**src/rtl/serial_subtractor.sv**
```systemverilog
// serial_subtractor: bit-serial WIDTH-bit subtractor, d = a - b - bin, LSB first.
// A single full-subtractor cell is reused for WIDTH cycles per operation.
// Ports:
//   i_clk    rising-edge clock
//   i_reset  synchronous, active-high reset
//   i_start  request; accepted only in IDLE or DONE
//   i_a      minuend, captured on accepted start
//   i_b      subtrahend, captured on accepted start
//   i_bin    borrow-in, captured on accepted start
//   o_busy   high while the operation is running
//   o_done   one-cycle pulse, o_d/o_bout valid
//   o_d      difference; holds until the next completion
//   o_bout   borrow-out (1 = unsigned underflow); holds with o_d
module serial_subtractor #(
  parameter int unsigned WIDTH = 8
) (
  input  logic             i_clk,
  input  logic             i_reset,
  input  logic             i_start,
  input  logic [WIDTH-1:0] i_a,
  input  logic [WIDTH-1:0] i_b,
  input  logic             i_bin,
  output logic             o_busy,
  output logic             o_done,
  output logic [WIDTH-1:0] o_d,
  output logic             o_bout
);

  localparam int unsigned CW = $clog2(WIDTH);

  typedef enum logic [1:0] {
    ST_IDLE = 2'd0,
    ST_RUN  = 2'd1,
    ST_DONE = 2'd2
  } state_t;

  state_t           r_state;
  state_t           w_state_nxt;
  logic             w_load;
  logic             w_last;

  logic [WIDTH-1:0] r_sa;
  logic [WIDTH-1:0] r_sb;
  logic             r_brw;
  // Upper WIDTH-1 bits of the result shift register; bit 0 is never needed
  // because the final difference is formed together with the last cell output.
  logic [WIDTH-2:0] r_sr;
  logic [CW-1:0]    r_cnt;
  logic             r_busy;
  logic             r_done;
  logic [WIDTH-1:0] r_d;
  logic             r_bout;

  logic             w_diff;
  logic             w_brw_nxt;
  logic [WIDTH-1:0] w_sr_full;

  // Full-subtractor cell on the current LSBs
  assign w_diff    = r_sa[0] ^ r_sb[0] ^ r_brw;
  assign w_brw_nxt = (~r_sa[0] & r_sb[0]) | (~(r_sa[0] ^ r_sb[0]) & r_brw);
  assign w_sr_full = {w_diff, r_sr};

  // Next-state logic
  always_comb begin
    w_state_nxt = r_state;
    w_load      = 1'b0;
    w_last      = 1'b0;
    case (r_state)
      ST_IDLE: begin
        if (i_start) begin
          w_state_nxt = ST_RUN;
          w_load      = 1'b1;
        end
      end
      ST_RUN: begin
        if (r_cnt == CW'(WIDTH - 1)) begin
          w_state_nxt = ST_DONE;
          w_last      = 1'b1;
        end
      end
      ST_DONE: begin
        if (i_start) begin
          w_state_nxt = ST_RUN;
          w_load      = 1'b1;
        end else begin
          w_state_nxt = ST_IDLE;
        end
      end
      default: w_state_nxt = ST_IDLE;
    endcase
  end

  // State register and registered status flags
  always_ff @(posedge i_clk) begin
    if (i_reset) begin
      r_state <= ST_IDLE;
      r_busy  <= 1'b0;
      r_done  <= 1'b0;
    end else begin
      r_state <= w_state_nxt;
      r_busy  <= (w_state_nxt == ST_RUN);
      r_done  <= (w_state_nxt == ST_DONE);
    end
  end

  // Operand shifters, borrow chain, bit counter and result registers
  always_ff @(posedge i_clk) begin
    if (i_reset) begin
      r_sa   <= '0;
      r_sb   <= '0;
      r_brw  <= 1'b0;
      r_sr   <= '0;
      r_cnt  <= '0;
      r_d    <= '0;
      r_bout <= 1'b0;
    end else if (w_load) begin
      r_sa  <= i_a;
      r_sb  <= i_b;
      r_brw <= i_bin;
      r_cnt <= '0;
    end else if (r_state == ST_RUN) begin
      r_sa  <= {1'b0, r_sa[WIDTH-1:1]};
      r_sb  <= {1'b0, r_sb[WIDTH-1:1]};
      r_brw <= w_brw_nxt;
      r_sr  <= w_sr_full[WIDTH-1:1];
      if (w_last) begin
        // Counter parks at zero instead of wrapping past the last bit
        r_cnt  <= '0;
        r_d    <= w_sr_full;
        r_bout <= w_brw_nxt;
      end else begin
        r_cnt <= r_cnt + CW'(1);
      end
    end
  end

  assign o_busy = r_busy;
  assign o_done = r_done;
  assign o_d    = r_d;
  assign o_bout = r_bout;

endmodule
```
**config.mk**
```make
export PLATFORM = ihp-sg13g2
export DESIGN_NAME = serial_subtractor
export DESIGN_NICKNAME = d
export VERILOG_FILES = /design/src/rtl/serial_subtractor.sv
export SDC_FILE = /design/constraint.sdc
export NUM_CORES = 1
export LEC_CHECK = 0
export ABC_AREA = 0
export BUFFER_PORTS_ARGS = -buffer_cell sg13g2_buf_2
export CORE_MARGIN = 20
export CORE_UTILIZATION = 50
export DETAILED_ROUTE_END_ITERATION = 10
export GPL_TIMING_DRIVEN = 0
export PLACE_DENSITY_LB_ADDON = 0.3
export SYNTH_ARGS = -nofsm -noshare
export SYNTH_HDL_FRONTEND = slang
export SYNTH_SLANG_ARGS = --single-unit
```
**constraint.sdc**
```tcl
create_clock -name i_clk -period 1.5 [get_ports i_clk]
set_input_delay 0.075 -clock i_clk [delete_from_list [all_inputs] [get_ports i_clk]]
set_output_delay 0.075 -clock i_clk [all_outputs]
set_load 0.01 [all_outputs]
```
**ihp-sg13g2_excerpts/config.mk**
```make
# From ihp-sg13g2/config.mk (excerpt)
# The design's config.mk overrides what is set with ?=.
export DONT_USE_CELLS += \
sg13g2_lgcp_1 \
sg13g2_sighold \
sg13g2_slgcp_1 \
sg13g2_dfrbp_2
export IO_PLACER_V ?= Metal2
export IO_PLACER_H ?= Metal3
export CORE_MARGIN ?= 17.5
export PLACE_DENSITY ?= 0.65
export MIN_ROUTING_LAYER    ?= Metal2
export MAX_ROUTING_LAYER    ?= Metal5
```
**ihp-sg13g2_excerpts/tech.lef**
```lef
# From ihp-sg13g2/lef/sg13g2_tech.lef (excerpt)
LAYER Metal2
  TYPE ROUTING ;
  DIRECTION VERTICAL ;
  PITCH 0.48 ;
  WIDTH 0.20 ;
END Metal2
LAYER Metal3
  TYPE ROUTING ;
  DIRECTION HORIZONTAL ;
  PITCH 0.42 ;
  WIDTH 0.20 ;
END Metal3
LAYER Metal4
  TYPE ROUTING ;
  DIRECTION VERTICAL ;
  PITCH 0.48 ;
  WIDTH 0.20 ;
END Metal4
LAYER Metal5
  TYPE ROUTING ;
  DIRECTION HORIZONTAL ;
  PITCH 0.42 ;
  WIDTH 0.20 ;
END Metal5
# From ihp-sg13g2/lef/sg13g2_stdcell.lef (excerpt)
SITE CoreSite
  CLASS CORE ;
  SIZE 0.48 BY 3.78 ;
END CoreSite
```
**ihp-sg13g2_excerpts/setRC.tcl**
```tcl
# From ihp-sg13g2/setRC.tcl (excerpt)
# kohm/um and pF/um, for estimates until the routed wires are extracted.
set_layer_rc -layer Metal2 -resistance 2.53519E-03 -capacitance 1.69121E-04
set_layer_rc -layer Metal3 -resistance 1.54329E-03 -capacitance 1.82832E-04
set_layer_rc -layer Metal4 -resistance 6.31424E-04 -capacitance 1.66454E-04
set_layer_rc -layer Metal5 -resistance 6.84051E-04 -capacitance 8.57431E-05
set_wire_rc -signal -resistance 2.07259E-03 -capacitance 1.73072E-04
set_wire_rc -clock -resistance 2.48603E-03 -capacitance 1.44812E-04
```
**ihp-sg13g2_excerpts/cells.lib**
```liberty
/* An excerpt, not the whole library; the values are those that the flow read. Cells: for some kinds
   of gate, the type with the most instances after synthesis (run 1). Some cells of the worst setup
   path after layout (run 1) are included. Delay tables are given for some arcs of that path, cut to
   the rows and columns near its slews and loads. The other tables are samples, cut to their first
   index points. Other cells, attributes and tables are omitted. */
/* ihp-sg13g2/lib/sg13g2_stdcell_typ_1p20V_25C.lib */
library (sg13g2_stdcell_typ_1p20V_25C) {
  delay_model : table_lookup;
  capacitive_load_unit (1,pf);
  leakage_power_unit : "1pW";
  time_unit : "1ns";
  voltage_unit : "1V";
  nom_temperature : 25;
  nom_voltage : 1.2;
  operating_conditions (sg13g2_stdcell_typ_1p20V_25C) {
    process : 1;
    temperature : 25;
    voltage : 1.2;
  }
  power_lut_template (POWER_7x7ds1) {
    variable_1 : input_transition_time;
    variable_2 : total_output_net_capacitance;
  }
  lu_table_template (TIMING_DELAY_7x7ds1) {
    variable_1 : input_net_transition;
    variable_2 : total_output_net_capacitance;
  }
  power_lut_template (passive_POWER_7x1ds1) {
    variable_1 : input_transition_time;
  }
  cell (sg13g2_a21oi_1) {
    area : 9.072;
    cell_leakage_power : 114.477;
    pin (Y) {
      direction : "output";
      function : "!((A1*A2)+B1)";
    }
    pin (A1) {
      direction : "input";
      capacitance : 0.00301392;
      rise_capacitance : 0.00298592;
      fall_capacitance : 0.00304192;
    }
    pin (A2) {
      direction : "input";
      capacitance : 0.00304949;
      rise_capacitance : 0.00309582;
      fall_capacitance : 0.00300316;
    }
    pin (B1) {
      direction : "input";
      capacitance : 0.00287829;
      rise_capacitance : 0.0029488;
      fall_capacitance : 0.00280779;
    }
  }
  cell (sg13g2_a21oi_2) {
    area : 14.5152;
    pin (Y) {
      direction : "output";
      function : "!((A1*A2)+B1)";
      timing () {
        related_pin : "A2";
        timing_sense : negative_unate;
        timing_type : combinational;
        cell_rise (TIMING_DELAY_7x7ds1) {
          index_1 ("0.0186, 0.0966");
          index_2 ("0.001, 0.0468");
          values ( \
            "0.0509954, 0.185723", \
            "0.0785486, 0.218856" \
          );
        }
      }
    }
    pin (A1) {
      direction : "input";
      capacitance : 0.00581304;
      rise_capacitance : 0.00575811;
      fall_capacitance : 0.00586796;
    }
    pin (A2) {
      direction : "input";
      capacitance : 0.00608028;
      rise_capacitance : 0.00617136;
      fall_capacitance : 0.0059892;
    }
    pin (B1) {
      direction : "input";
      capacitance : 0.00564011;
      rise_capacitance : 0.00578165;
      fall_capacitance : 0.00549856;
    }
  }
  cell (sg13g2_buf_1) {
    area : 7.2576;
    pin (X) {
      direction : "output";
      function : "A";
      timing () {
        related_pin : "A";
        timing_sense : positive_unate;
        timing_type : combinational;
        cell_fall (TIMING_DELAY_7x7ds1) {
          index_1 ("0.0186, 0.0966, 0.174");
          index_2 ("0.0234, 0.039, 0.0648");
          values ( \
            "0.107891, 0.142774, 0.200168", \
            "0.142136, 0.177085, 0.234525", \
            "0.163464, 0.198522, 0.256115" \
          );
        }
      }
    }
    pin (A) {
      direction : "input";
      capacitance : 0.00226339;
      rise_capacitance : 0.00229273;
      fall_capacitance : 0.00223405;
    }
  }
  cell (sg13g2_buf_4) {
    area : 14.5152;
    pin (X) {
      direction : "output";
      function : "A";
      timing () {
        related_pin : "A";
        timing_sense : positive_unate;
        timing_type : combinational;
        cell_fall (TIMING_DELAY_7x7ds1) {
          index_1 ("0.0186, 0.0966");
          index_2 ("0.001, 0.0936, 0.156");
          values ( \
            "0.0624446, 0.126646, 0.162059", \
            "0.0998451, 0.165055, 0.200625" \
          );
        }
      }
    }
    pin (A) {
      direction : "input";
      capacitance : 0.00370215;
      rise_capacitance : 0.0038592;
      fall_capacitance : 0.00354511;
    }
  }
  cell (sg13g2_buf_8) {
    area : 23.5872;
    pin (X) {
      direction : "output";
      function : "A";
      timing () {
        related_pin : "A";
        timing_sense : positive_unate;
        timing_type : combinational;
        cell_rise (TIMING_DELAY_7x7ds1) {
          index_1 ("0.0966, 0.174, 0.3294");
          index_2 ("0.001, 0.1872");
          values ( \
            "0.0936785, 0.167695", \
            "0.118276, 0.194256", \
            "0.153844, 0.234287" \
          );
        }
      }
    }
    pin (A) {
      direction : "input";
      capacitance : 0.00856578;
      rise_capacitance : 0.00870885;
      fall_capacitance : 0.00842272;
    }
  }
  cell (sg13g2_dfrbpq_1) {
    area : 48.9888;
    cell_leakage_power : 510.516;
    pin (Q) {
      direction : "output";
      function : "IQ";
      timing () {
        related_pin : "CLK";
        timing_sense : non_unate;
        timing_type : rising_edge;
        cell_fall (TIMING_DELAY_7x7ds1) {
          index_1 ("0.0186, 0.0966");
          index_2 ("0.001, 0.0234");
          values ( \
            "0.154285, 0.209118", \
            "0.191894, 0.246853" \
          );
        }
      }
    }
    pin (CLK) {
      direction : "input";
      capacitance : 0.00276968;
      rise_capacitance : 0.00296935;
      fall_capacitance : 0.00253673;
      internal_power () {
        rise_power (passive_POWER_7x1ds1) {
          index_1 ("0.0186, 0.0966, 0.174");
          values ( \
            "0.0110468, 0.0106605, 0.0106869" \
          );
        }
      }
    }
    pin (D) {
      direction : "input";
      capacitance : 0.00141962;
      rise_capacitance : 0.00140953;
      fall_capacitance : 0.00142972;
    }
    pin (RESET_B) {
      direction : "input";
      capacitance : 0.00508666;
      rise_capacitance : 0.00509659;
      fall_capacitance : 0.00507838;
    }
    ff (IQ,IQN) {
      clear : "RESET_B'";
      clocked_on : "CLK";
      next_state : "D";
    }
  }
  cell (sg13g2_nand2_1) {
    area : 7.2576;
    cell_leakage_power : 81.2456;
    pin (Y) {
      direction : "output";
      function : "!(A*B)";
      internal_power () {
        related_pin : "B";
        rise_power (POWER_7x7ds1) {
          index_1 ("0.0186, 0.0966, 0.174");
          index_2 ("0.001, 0.0234");
          values ( \
            "0.00191815, 0.00206323", \
            "0.00176814, 0.00192937", \
            "0.00188254, 0.00186873" \
          );
        }
      }
    }
    pin (A) {
      direction : "input";
      capacitance : 0.00288593;
      rise_capacitance : 0.00292764;
      fall_capacitance : 0.00284422;
    }
    pin (B) {
      direction : "input";
      capacitance : 0.00297812;
      rise_capacitance : 0.00309603;
      fall_capacitance : 0.0028602;
    }
  }
  cell (sg13g2_nand2_2) {
    area : 10.8864;
    pin (Y) {
      direction : "output";
      function : "!(A*B)";
      timing () {
        related_pin : "B";
        timing_sense : negative_unate;
        timing_type : combinational;
        cell_fall (TIMING_DELAY_7x7ds1) {
          index_1 ("0.174, 0.3294");
          index_2 ("0.001, 0.0468");
          values ( \
            "0.0707263, 0.201703", \
            "0.0874377, 0.253501" \
          );
        }
      }
    }
    pin (A) {
      direction : "input";
      capacitance : 0.00559162;
      rise_capacitance : 0.00568422;
      fall_capacitance : 0.00549903;
    }
    pin (B) {
      direction : "input";
      capacitance : 0.00571313;
      rise_capacitance : 0.00595231;
      fall_capacitance : 0.00547395;
    }
  }
  cell (sg13g2_nor2_2) {
    area : 10.8864;
    pin (Y) {
      direction : "output";
      function : "!(A+B)";
      timing () {
        related_pin : "B";
        timing_sense : negative_unate;
        timing_type : combinational;
        cell_rise (TIMING_DELAY_7x7ds1) {
          index_1 ("0.0966, 0.174, 0.3294");
          index_2 ("0.039, 0.0648, 0.108");
          values ( \
            "0.179925, 0.255235, 0.380412", \
            "0.212425, 0.289809, 0.415365", \
            "0.266687, 0.354271, 0.486423" \
          );
        }
      }
    }
    pin (A) {
      direction : "input";
      capacitance : 0.00580332;
      rise_capacitance : 0.0057576;
      fall_capacitance : 0.00584904;
    }
    pin (B) {
      direction : "input";
      capacitance : 0.00560432;
      rise_capacitance : 0.00575112;
      fall_capacitance : 0.00545751;
    }
  }
}
```
# Word level (Yosys, flattened, before mapping)

Index checks and enable logic that the tools add are counted.

Bits in registers: 40
Input port bits: 20
Output and inout bits: 11
Logic and storage cells: 45

$add $sub $neg: 1
Eq/ne operators: 5
Multiplexer cells: 15
Bitwise gates (word level): 8
Reduce and logical (&&, ||, !) cells: 6

Operator list:

| kind                | number |
|---|---|
| $mux 8              | 4 |
| $mux 1              | 7 |
| $pmux 2 s3          | 1 |
| $eq 2x1->1 const B  | 2 |
| $eq 2x2->1 const B  | 2 |
| $mux 2              | 2 |
| $reduce_or 2->1     | 2 |
| $add 3x1->3 const B | 1 |
| $eq 3x3->1 const B  | 1 |
| $mux 3              | 1 |
| $not 1->1           | 3 |
| $reduce_and 3->1    | 1 |
| $and 1x1->1         | 2 |
| $logic_not 2->1     | 1 |
| $reduce_and 2->1    | 1 |
| $reduce_bool 2->1   | 1 |
| $xor 1x1->1         | 2 |
| $or 1x1->1          | 1 |

# Logic depth before layout (Yosys ltp)

Gate-level depths: netlist (run 1).

Word-level depth: 6
Gate-level depth with buffers: 6
Depth with buffers taken out: 4

# Worst setup path after synthesis (run 1)

Ideal clock, no wire load.

Path type: register to register
Start: reg o_busy (netlist name)
End: reg r_sa[0]
Setup time: 0.127 ns
Arrival time: 0.730 ns
Required time: 1.373 ns
Slack: 0.643 ns
Cell stages (with the launch flop): 7
Path buffers: 2
Clock period less this slack: 0.857 ns
Cell sequence: dfrbpq_1 -> nor2b_1 -> buf_4 -> nor2_2 -> buf_8 -> nand2_2 -> a21oi_2

RTL lines:

| item                 | line | source |
|---|---|---|
| end signal, assigned | 117  | `r_sa <= i_a;` |
| end signal, assigned | 122  | `r_sa <= {1'b0, r_sa[WIDTH-1:1]};` |
| end, declared        | 42   | `logic [WIDTH-1:0] r_sa;` |

# Use of the excerpt's cells after synthesis (run 1)

Cells by type:

| cell             | number | area (um^2) |
|---|---|---|
| nand2_1          | 40     | 290.3 |
| dfrbpq_1         | 38     | 1861.6 |
| a21oi_1          | 24     | 217.7 |
| a21oi_2          | 8      | 116.1 |
| nand2_2          | 8      | 87.1 |
| buf_1            | 4      | 29.0 |
| nor2_2           | 2      | 21.8 |
| buf_8            | 1      | 23.6 |
| buf_4            | 1      | 14.5 |
| other types (12) | 45     | 460.2 |
| total            | 171    | 3121.9 |

# Cell delays on the worst setup path of the routed design (run 1)

Loads are pin plus wire capacitance. Wire resistance can move a delay away from a plain table lookup.

Path type: register to register
Launch clock arrival: 0.2169 ns

Arcs:

| cell     | pins   | edge in and out | input wire delay (ns) | input slew (ns) | fanout | output load (pF) | cell delay (ns) |
|---|---|---|---|---|---|---|---|
| dfrbpq_1 | CLK->Q | rise->fall      | 0.0000                | 0.0382          | 4      | 0.0146           | 0.1970 |
| nor2b_1  | B_N->Y | fall->fall      | 0.0001                | 0.0529          | 1      | 0.0050           | 0.0834 |
| buf_4    | A->X   | fall->fall      | 0.0000                | 0.0298          | 2      | 0.0087           | 0.0731 |
| buf_1    | A->X   | fall->fall      | 0.0001                | 0.0222          | 8      | 0.0350           | 0.1354 |
| nor2_2   | B->Y   | fall->rise      | 0.0001                | 0.1137          | 8      | 0.0514           | 0.2230 |
| buf_8    | A->X   | rise->rise      | 0.0011                | 0.2272          | 3      | 0.0158           | 0.1366 |
| buf_1    | A->X   | rise->rise      | 0.0001                | 0.0314          | 8      | 0.0609           | 0.2250 |
| nand2_2  | B->Y   | rise->fall      | 0.0004                | 0.2518          | 1      | 0.0064           | 0.0965 |
| a21oi_2  | A2->Y  | fall->rise      | 0.0000                | 0.0570          | 1      | 0.0057           | 0.0785 |

Arrival time: 1.4675 ns
Required time: 1.5938 ns
Slack: 0.1264 ns

==> results.txt, run 1 <==
most frequent cells in the layout: 40 x nand2_1, 38 x dfrbpq_1, 38 x tiehi
Max FO, Critical Path: 8
initial antenna violation count: 0
GRT Util Overall: 5.47%
Initial DRC Count: 34
core area: 0.00595 mm²
Critical Path RT: 1.59 ns
DR WL/cell: 20.0 µm
Final GP Congestion: 0.495
share of layout cells above drive strength 1: 24.5%
Mapped Cells: 171
grt total ovfl: 0
Fin. Hold Viols: 0
Period Utilization, post-route: 91.6%
PortBufs: 29
Die Height: 119 µm
hpwl dp: 4.13 mm
Sw Ratio: 16.1%
drt via density: 5.02
clk sink count: 38
Well Taps: 0
vias in the first global route: 1398
fin. max-slew vios: 0
Die Area: 0.0142 mm²
post-CTS setup buffers: 0
max cap viols: 0
Yosys cell types: 21
Setup CP Type: reg2reg
first-pass detailed-route iteration total: 4
H-tree levels: 3
R2R depth: 8
antenna cells: 0
synthesized area: 0.00312 mm²
worst slew pin tran: 0.252 ns
CTS buffer count: 9
CTS-repair resized insts: 0
Hold Crit Depth: 2
Layout fillers: 312
CTS tree: built
sequential share of power: 70.7%
I/O pin count: 31
DRC: 0
final net count: 281
pins over their fanout limit: 0
Final min period: 1.37 ns
Setup Skew: 0.00539 ns
clk slew on worst S/H paths: 0.04 ns
clock latency on the worst-skew pair: 0.22 ns
Hold Crit Class: in2reg
Mean Syn Cell Area: 18.3 µm²
clk buf depth: 2
FF+latch area: 0.00186 mm²
Gate power share: 7.2%
via count: 1311
PwrDens: 521 mW/mm²
RSZ-0062 raised after global routing: false
Final setup viols: 0
flops & latches, synth: 38
Worst slew margin: 90.0%
Horiz. Die Dim: 119 µm
Rows: 20
first-pass GRT wire length: 8.41 mm
YS warnings: 1
design area: 0.00389 mm²
final wirelength: 5.22 mm
Min Hold Slack: 0.0151 ns
VDD IR-drop max: 5.18 mV
Hold Buf Count CTS: 0
initial core utilization: 52.5%
largest net degree at the start of global routing: 9
Seq/Total Area, Yosys: 59.6%
Max Clk Rate: 728 MHz
crit path DAT: 1.47 ns
Tot Pwr: 2.03 mW
most common cell after layout, fill and taps aside: nand2_1
DRT antenna net count: 0
run status: finished clean
Critical Path Start Type: register
Area Overhead vs Synth: 24.6%
area of the multi-input gates: 0.00113 mm²
leakage power: 145 nW
P_sw: 0.325 mW
Setup crit end kind: register
root buffer cell: buf_4
clock network power share: 22.1%
Placed Area: 0.00375 mm²
Pint: 1.70 mW
setup_tns: 0 ns
worst max-delay path, cell delays in order (launching register included):
cell	delay, ns
dfrbpq_1	0.20
nor2b_1	0.08
buf_4	0.07
buf_1	0.14
nor2_2	0.22
buf_8	0.14
buf_1	0.22
nand2_2	0.10
a21oi_2	0.08
metrics by stage:
step / cells / utilization (%) / worst slack [ns]
6_report: 261 / 65.4 / 0.126
3_3_place_gp: 237 / 61.4 / 0.548
3_5_place_dp: 250 / 63.0 / 0.126
2_1_floorplan: 208 / - / 0.643
5_1_grt: 261 / 65.4 / 0.0187
4_1_cts: 261 / 65.4 / 0.111
Yosys cell counts (all sizes together):
cell type	number	share of area (%)
nand2	48	12
dfrbpq	38	60
a21oi	32	11
a22oi	17	5.9
buf	12	3.9
nor2	6	1.6
nor2b	3	0.87
nor3	3	0.87
xnor2	3	1.4
nand2b	2	0.58
nand3	2	0.58
xor2	2	0.93
a21o	1	0.41
or2	1	0.29
tiehi	1	0.23
power by group through the flow:
stage	registers, mW	clock network [mW]	logic (mW)
6_report	1.43	0.448	0.147
5_1_grt	1.43	0.497	0.164
4_1_cts	1.43	0.466	0.146
3_5_place_dp	1.45	0	0.145
3_3_place_gp	1.45	0	0.135
2_1_floorplan	1.44	0	0.0985
cell type report:
| cell class | count | area share (%) |
|---|---|---|
| multi-input cells | 120 | 29.1 |
| plain buffers | 12 | 3.13 |
| clock inverters | 2 | 0.280 |
| repair buffers | 42 | 9.19 |
| clock buffers | 9 | 3.36 |
| tie cells | 38 | 7.09 |
| flip-flops and latches | 38 | 47.9 |
flip-flops by register name (all words and copies together), names as in the netlist:
register	count
r_sb	8
r_cnt	3
o_bout	1
o_d	8
r_state	1
o_busy	1
r_sr	7
r_brw	1
r_sa	8
cells by family after synthesis:
| logic type | synth area share [%] |
|---|---|
| xor+xnor | 2.32 |
| compound gates | 17.0 |
| buf+inv | 3.89 |
| flops | 59.6 |
| simple gates | 16.9 |
| other cells | 0.232 |
layer usage:
layer / track usage [%] / routed length, µm / vias to the layer above
Metal1: - / - / 756
Metal2: 13.8 / 2950 / 545
Metal3: 8.71 / 2240 / 10
Metal4: 0 / 34 / 0
Metal5: 0 / 0 / -
final timing paths:
check / start / endpoint / slack, ns
min: i_reset / r_sa[3] / 0.02
max reg2reg: o_busy / r_sa[1] / 0.13
min reg2reg: o_d[2] / o_d[2] / 0.30
max: o_busy / r_sa[1] / 0.13
Power figures use the tool's default switching activity.
==> run 2, diff against run 1 <==
--- a/config.mk
+++ b/config.mk
@@ -7,7 +7,7 @@
 export LEC_CHECK = 0
 export ABC_AREA = 0
 export BUFFER_PORTS_ARGS = -buffer_cell sg13g2_buf_2
-export CORE_MARGIN = 20
+export CORE_MARGIN = 24
 export CORE_UTILIZATION = 50
 export DETAILED_ROUTE_END_ITERATION = 10
 export GPL_TIMING_DRIVEN = 0
==> results.txt, run 2 (same netlist as run 1, synthesis figures left out) <==
crit path max-delay cell type: buf_1
grt total ovfl: 0 (unchanged)
worst slew pin tran: 0.251 ns (-0.000945 ns)
via count: 1310 (-0.076%)
Setup crit end kind: register
H-tree levels: 3 (unchanged)
max cap viols: 0 (unchanged)
Max Clk Rate: 735 MHz (+0.94%)
Setup Skew: 0.00817 ns (+0.00278 ns)
pins over their fanout limit: 0 (unchanged)
WP depth: 8 (unchanged)
CTS-repair resized insts: 0 (unchanged)
Max FO, Critical Path: 8 (unchanged)
most frequent cells in the layout: 40 x nand2_1, 38 x dfrbpq_1, 38 x tiehi
most frequent CP cell: buf_1
Rows: 20 (unchanged)
CTS tree: built
clk sink count: 38 (unchanged)
Final Util: 65.4% (unchanged)
setup_tns: 0 ns (unchanged)
post-CTS setup buffers: 0 (unchanged)
clk buf depth: 2 (unchanged)
Well Taps: 0 (unchanged)
RSZ-0062 raised after global routing: false
clock latency on the worst-skew pair: 0.23 ns (about the same)
leakage power: 143 nW (-0.82%)
CP top delay family: buffers and inverters
setup slack, reg-to-reg: 0.14 ns (about the same)
Area Overhead vs Synth: 24.6% (unchanged)
Critical Path RT: 1.60 ns (about the same)
Final GP Congestion: 0.489 (-1.3%)
crit path to: r_sb[5]
Sw Ratio: 16.0% (-0.092 points)
worst slack, placed: 0.124 ns (-0.00177 ns)
Final setup viols: 0 (unchanged)
fin. max-slew vios: 0 (unchanged)
Hold Crit Class: in2reg
Initial DRC Count: 49 (+44%)
final net count: 281 (unchanged)
first-pass GRT wire length: 8.65 mm (+2.9%)
Period Utilization, post-route: 90.7% (-0.85 points)
initial core utilization: 52.5% (unchanged)
drt via density: 5.02 (about the same)
R2R depth: 8 (unchanged)
largest net degree at the start of global routing: 9 (unchanged)
P_sw: 0.323 mW (-0.69%)
crit path cell chain: nor2b_1 -> buf_4 -> buf_1 -> nor2_2 -> buf_8 -> buf_1 -> nand2_2 -> a21oi_2
first-pass detailed-route iteration total: 4 (unchanged)
final wirelength: 5.35 mm (+2.5%)
clk slew on worst S/H paths: 0.04 ns (about the same)
Max stage delay on crit path: 0.22 ns (about the same)
worst reg2reg startpoint: o_busy
most common cell after layout, fill and taps aside: nand2_1
Critical Path Start Type: register
clock network power share: 22.1% (about the same)
Hold Buf Count CTS: 0 (unchanged)
hpwl dp: 4.27 mm (+3.4%)
initial antenna violation count: 0 (unchanged)
Final Worst Setup Slack: 0.139 ns (+0.0127 ns)
core area: 0.00595 mm² (unchanged)
Worst slew margin: 90.0% (about the same)
PortBufs: 29 (unchanged)
Die Height: 127 µm (+6.7%)
share of layout cells above drive strength 1: 24.5% (unchanged)
vias in the first global route: 1439 (+2.9%)
sequential share of power: 70.7% (about the same)
PwrDens: 520 mW/mm² (-0.11%)
critical path launch point: o_busy
Layout fillers: 319 (+2.2%)
Pint: 1.70 mW (about the same)
FF-to-FF End: r_sb[5]
I/O pin count: 31 (unchanged)
run status: finished clean
root buffer cell: buf_4
Die Area: 0.0161 mm² (+14%)
antenna cells: 0 (unchanged)
Final min period: 1.36 ns (-0.0127 ns)
DR WL/cell: 20.5 µm (+2.5%)
Gate power share: 7.2% (about the same)
CTS buffer count: 9 (unchanged)
FF+latch area: 0.00186 mm² (unchanged)
Horiz. Die Dim: 127 µm (+6.7%)
DRC: 0 (unchanged)
Fin. Hold Viols: 0 (unchanged)
GRT Util Overall: 4.93% (-0.53 points)
crit path DAT: 1.46 ns (about the same)
buffer and inverter count on the worst path: 4 (unchanged)
DRT antenna net count: 0 (unchanged)
Setup CP Type: reg2reg
area of the multi-input gates: 0.00113 mm² (unchanged)
VDD IR-drop max: 4.83 mV (-6.8%)
-- run 2: cell counts in the layout (fill, tap and decap cells not counted) --
No cell type changed its count.
-- run 2: area by class of cell --
| type | instances | area share [%] |
|---|---|---|
| flip-flops and latches | 38 | 47.9 |
| clock inverters | 2 | 0.280 |
| tie cells | 38 | 7.09 |
| repair buffers | 42 | 9.19 |
| clock buffers | 9 | 3.36 |
| plain buffers | 12 | 3.13 |
| multi-input cells | 120 | 29.1 |
-- run 2: per-layer routing --
metal   vias to the layer above  track usage [%]  wire length, µm
Metal5                        -                0                0
Metal1                      754                -                -
Metal3                        6             7.79             2290
Metal2                      550             12.4             3050
Metal4                        0            0.117               13
-- run 2: stage by stage --
stage	cell area (µm²)	hold slack, ns	instances	power (mW)
floorplan	3390	0.203	208	1.54
global placement	3650	0.270	237	1.58
detailed placement	3750	0.255	250	1.59
CTS	3890	0.0154	261	2.04
global route	3890	0.0147	261	2.10
finish	3890	0.0120	261	2.02
-- run 2: power groups by stage --
stage	clock, mW	combinational (mW)	sequential [mW]
floorplan	0	0.0985	1.44
global placement	0	0.136	1.45
detailed placement	0	0.146	1.45
CTS	0.464	0.146	1.43
global route	0.505	0.164	1.43
finish	0.447	0.146	1.43
-- run 2: worst reg2reg max path, stage by stage (launching register included) --
cell and delay [ns]:
dfrbpq_1 0.19, nor2b_1 0.08, buf_4 0.07, buf_1 0.15, nor2_2 0.21, buf_8 0.13, buf_1 0.22, nand2_2 0.10
a21oi_2 0.07
-- run 2: worst min-delay path by stage --
| stage | cells after the start | slack [ns] | startpoint | to |
|---|---|---|---|---|
| floorplan | 2 | 0.20 | i_a[7] | r_sa[7] |
| global placement | 3 | 0.27 | i_b[7] | r_sb[7] |
| detailed placement | 2 | 0.25 | i_reset | r_state[1] |
| CTS | 2 | 0.02 | i_reset | r_state[1] |
| global route | 2 | 0.01 | i_reset | r_state[1] |
| finish | 2 | 0.01 | i_reset | r_state[1] |
==> run 3, diff against run 2 <==
--- a/config.mk
+++ b/config.mk
@@ -9,6 +9,7 @@
 export BUFFER_PORTS_ARGS = -buffer_cell sg13g2_buf_2
 export CORE_MARGIN = 24
 export CORE_UTILIZATION = 50
+export CTS_BUF_LIST = sg13g2_buf_16
 export DETAILED_ROUTE_END_ITERATION = 10
 export GPL_TIMING_DRIVEN = 0
 export PLACE_DENSITY_LB_ADDON = 0.3
==> results.txt, run 3 (same netlist as run 1, synthesis figures left out) <==
largest net degree at the start of global routing: 9 (unchanged)
DRT antenna net count: 0 (unchanged)
fin. max-slew vios: 0 (unchanged)
root buffer cell: buf_16
setup slack, reg-to-reg: 0.21 ns (+0.07 ns)
Critical Path RT: 1.53 ns (-0.07 ns)
Final setup viols: 0 (unchanged)
CTS-repair resized insts: 0 (unchanged)
Pint: 2.36 mW (+39%)
pins over their fanout limit: 0 (unchanged)
Setup Skew: 0.00167 ns (-0.00650 ns)
PortBufs: 29 (unchanged)
first-pass GRT wire length: 8.91 mm (+2.9%)
Fin. Hold Viols: 0 (unchanged)
CTS tree: built
I/O pin count: 31 (unchanged)
DRC: 0 (unchanged)
Final min period: 1.29 ns (-0.0723 ns)
clk slew on worst S/H paths: 0.02 ns (-0.02 ns)
Period Utilization, post-route: 85.9% (-4.8 points)
RSZ-0062 raised after global routing: false
clock network power share: 43.0% (+21 points)
Die Height: 127 µm (unchanged)
PwrDens: 667 mW/mm² (+28%)
Final Util: 70.1% (+4.7 points)
Well Taps: 0 (unchanged)
placed cell count: 250 (unchanged)
core area: 0.00595 mm² (unchanged)
Final Non-Filler Cells: 261 (unchanged)
clock latency on the worst-skew pair: 0.16 ns (-0.07 ns)
P_sw: 0.424 mW (+31%)
Horiz. Die Dim: 127 µm (unchanged)
run status: finished clean
final wirelength: 5.49 mm (+2.5%)
clk sink count: 38 (unchanged)
hpwl dp: 4.27 mm (unchanged)
sequential share of power: 51.7% (-19 points)
initial antenna violation count: 0 (unchanged)
initial core utilization: 52.5% (unchanged)
antenna cells: 0 (unchanged)
Hold Crit Class: in2reg
Sw Ratio: 15.2% (-0.72 points)
drt via density: 5.14 (+2.4%)
Final GP Congestion: 0.489 (unchanged)
Setup CP Type: reg2reg
Max FO, Critical Path: 8 (unchanged)
H-tree levels: 3 (unchanged)
via count: 1342 (+2.4%)
GRT Util Overall: 5.05% (+0.11 points)
Critical Path Start Type: register
first-pass detailed-route iteration total: 4 (unchanged)
Setup crit end kind: register
max cap viols: 0 (unchanged)
Hold Buf Count CTS: 0 (unchanged)
Initial DRC Count: 76 (+55%)
Min Hold Slack: 0.0832 ns (+0.0713 ns)
Layout fillers: 294 (-7.8%)
CTS buffer count: 9 (unchanged)
Worst slew margin: 90.9% (+0.92 points)
most frequent cells in the layout: 40 x nand2_1, 38 x dfrbpq_1, 38 x tiehi
vias in the first global route: 1462 (+1.6%)
Die Area: 0.0161 mm² (unchanged)
crit path DAT: 1.31 ns (-0.15 ns)
grt total ovfl: 0 (unchanged)
post-CTS setup buffers: 0 (unchanged)
design area: 0.00417 mm² (+7.2%)
Rows: 20 (unchanged)
VDD IR-drop max: 4.87 mV (+0.89%)
share of layout cells above drive strength 1: 24.9% (+0.38 points)
Max Clk Rate: 776 MHz (+5.6%)
worst slew pin tran: 0.228 ns (-0.0230 ns)
clk buf depth: 2 (unchanged)
Area Overhead vs Synth: 33.5%
setup_tns: 0 ns (unchanged)
DR WL/cell: 21.0 µm (+2.5%)
Gate power share: 5.3% (-1.9 points)
Placed Area: 0.00375 mm² (unchanged)
leakage power: 136 nW (-5.0%)
most common cell after layout, fill and taps aside: nand2_1
final net count: 281 (unchanged)
[run 3: critical path: stages, from the launching register on]
cell and delay (ns):
dfrbpq_1 0.19, nor2b_1 0.08, buf_4 0.07, buf_1 0.15, nor2_2 0.22, buf_8 0.13, buf_2 0.15, nand2_2 0.09
a21oi_2 0.08
[run 3: worst paths after layout]
kind | start | endpoint | cells past startpoint
min reg2reg | o_d[5] | o_d[5] | 2
max | o_busy | r_sa[0] | 8
min | i_reset | r_state[1] | 2
max reg2reg | o_busy | r_sa[0] | 8
[run 3: final cells by class]
cell class                 instances  area (µm²)  area share [%]
tie                               38         276            6.61
sequential                        38        1860            44.6
timing repair buffer              42         359            8.62
clock buffer                       9         408            9.79
multi-input combinational        120        1130            27.2
clock inverter                     2        10.9           0.261
buffer                            12         122            2.92
[run 3: metal layers]
metal,routed length [µm],GRT usage (%),vias up
Metal1,-,-,756
Metal2,3180,13.3,571
Metal3,2240,7.50,15
Metal4,73,0.117,0
Metal5,0,0,-
[run 3: metrics by stage]
stage | setup WS (ns) | power, mW
2_1_floorplan | 0.643 | 1.54
3_3_place_gp | 0.551 | 1.58
3_5_place_dp | 0.124 | 1.59
4_1_cts | 0.0849 | 2.80
5_1_grt | 0.0969 | 2.86
6_report | 0.211 | 2.78
[run 3: power by group through the flow]
stage / sequential (mW) / clock (mW) / combinational [mW]
after floorplan: 1.44 / 0 / 0.0985
after global placement: 1.45 / 0 / 0.136
after detailed placement: 1.45 / 0 / 0.146
after CTS: 1.44 / 1.22 / 0.147
after global routing: 1.44 / 1.25 / 0.166
final: 1.44 / 1.20 / 0.148
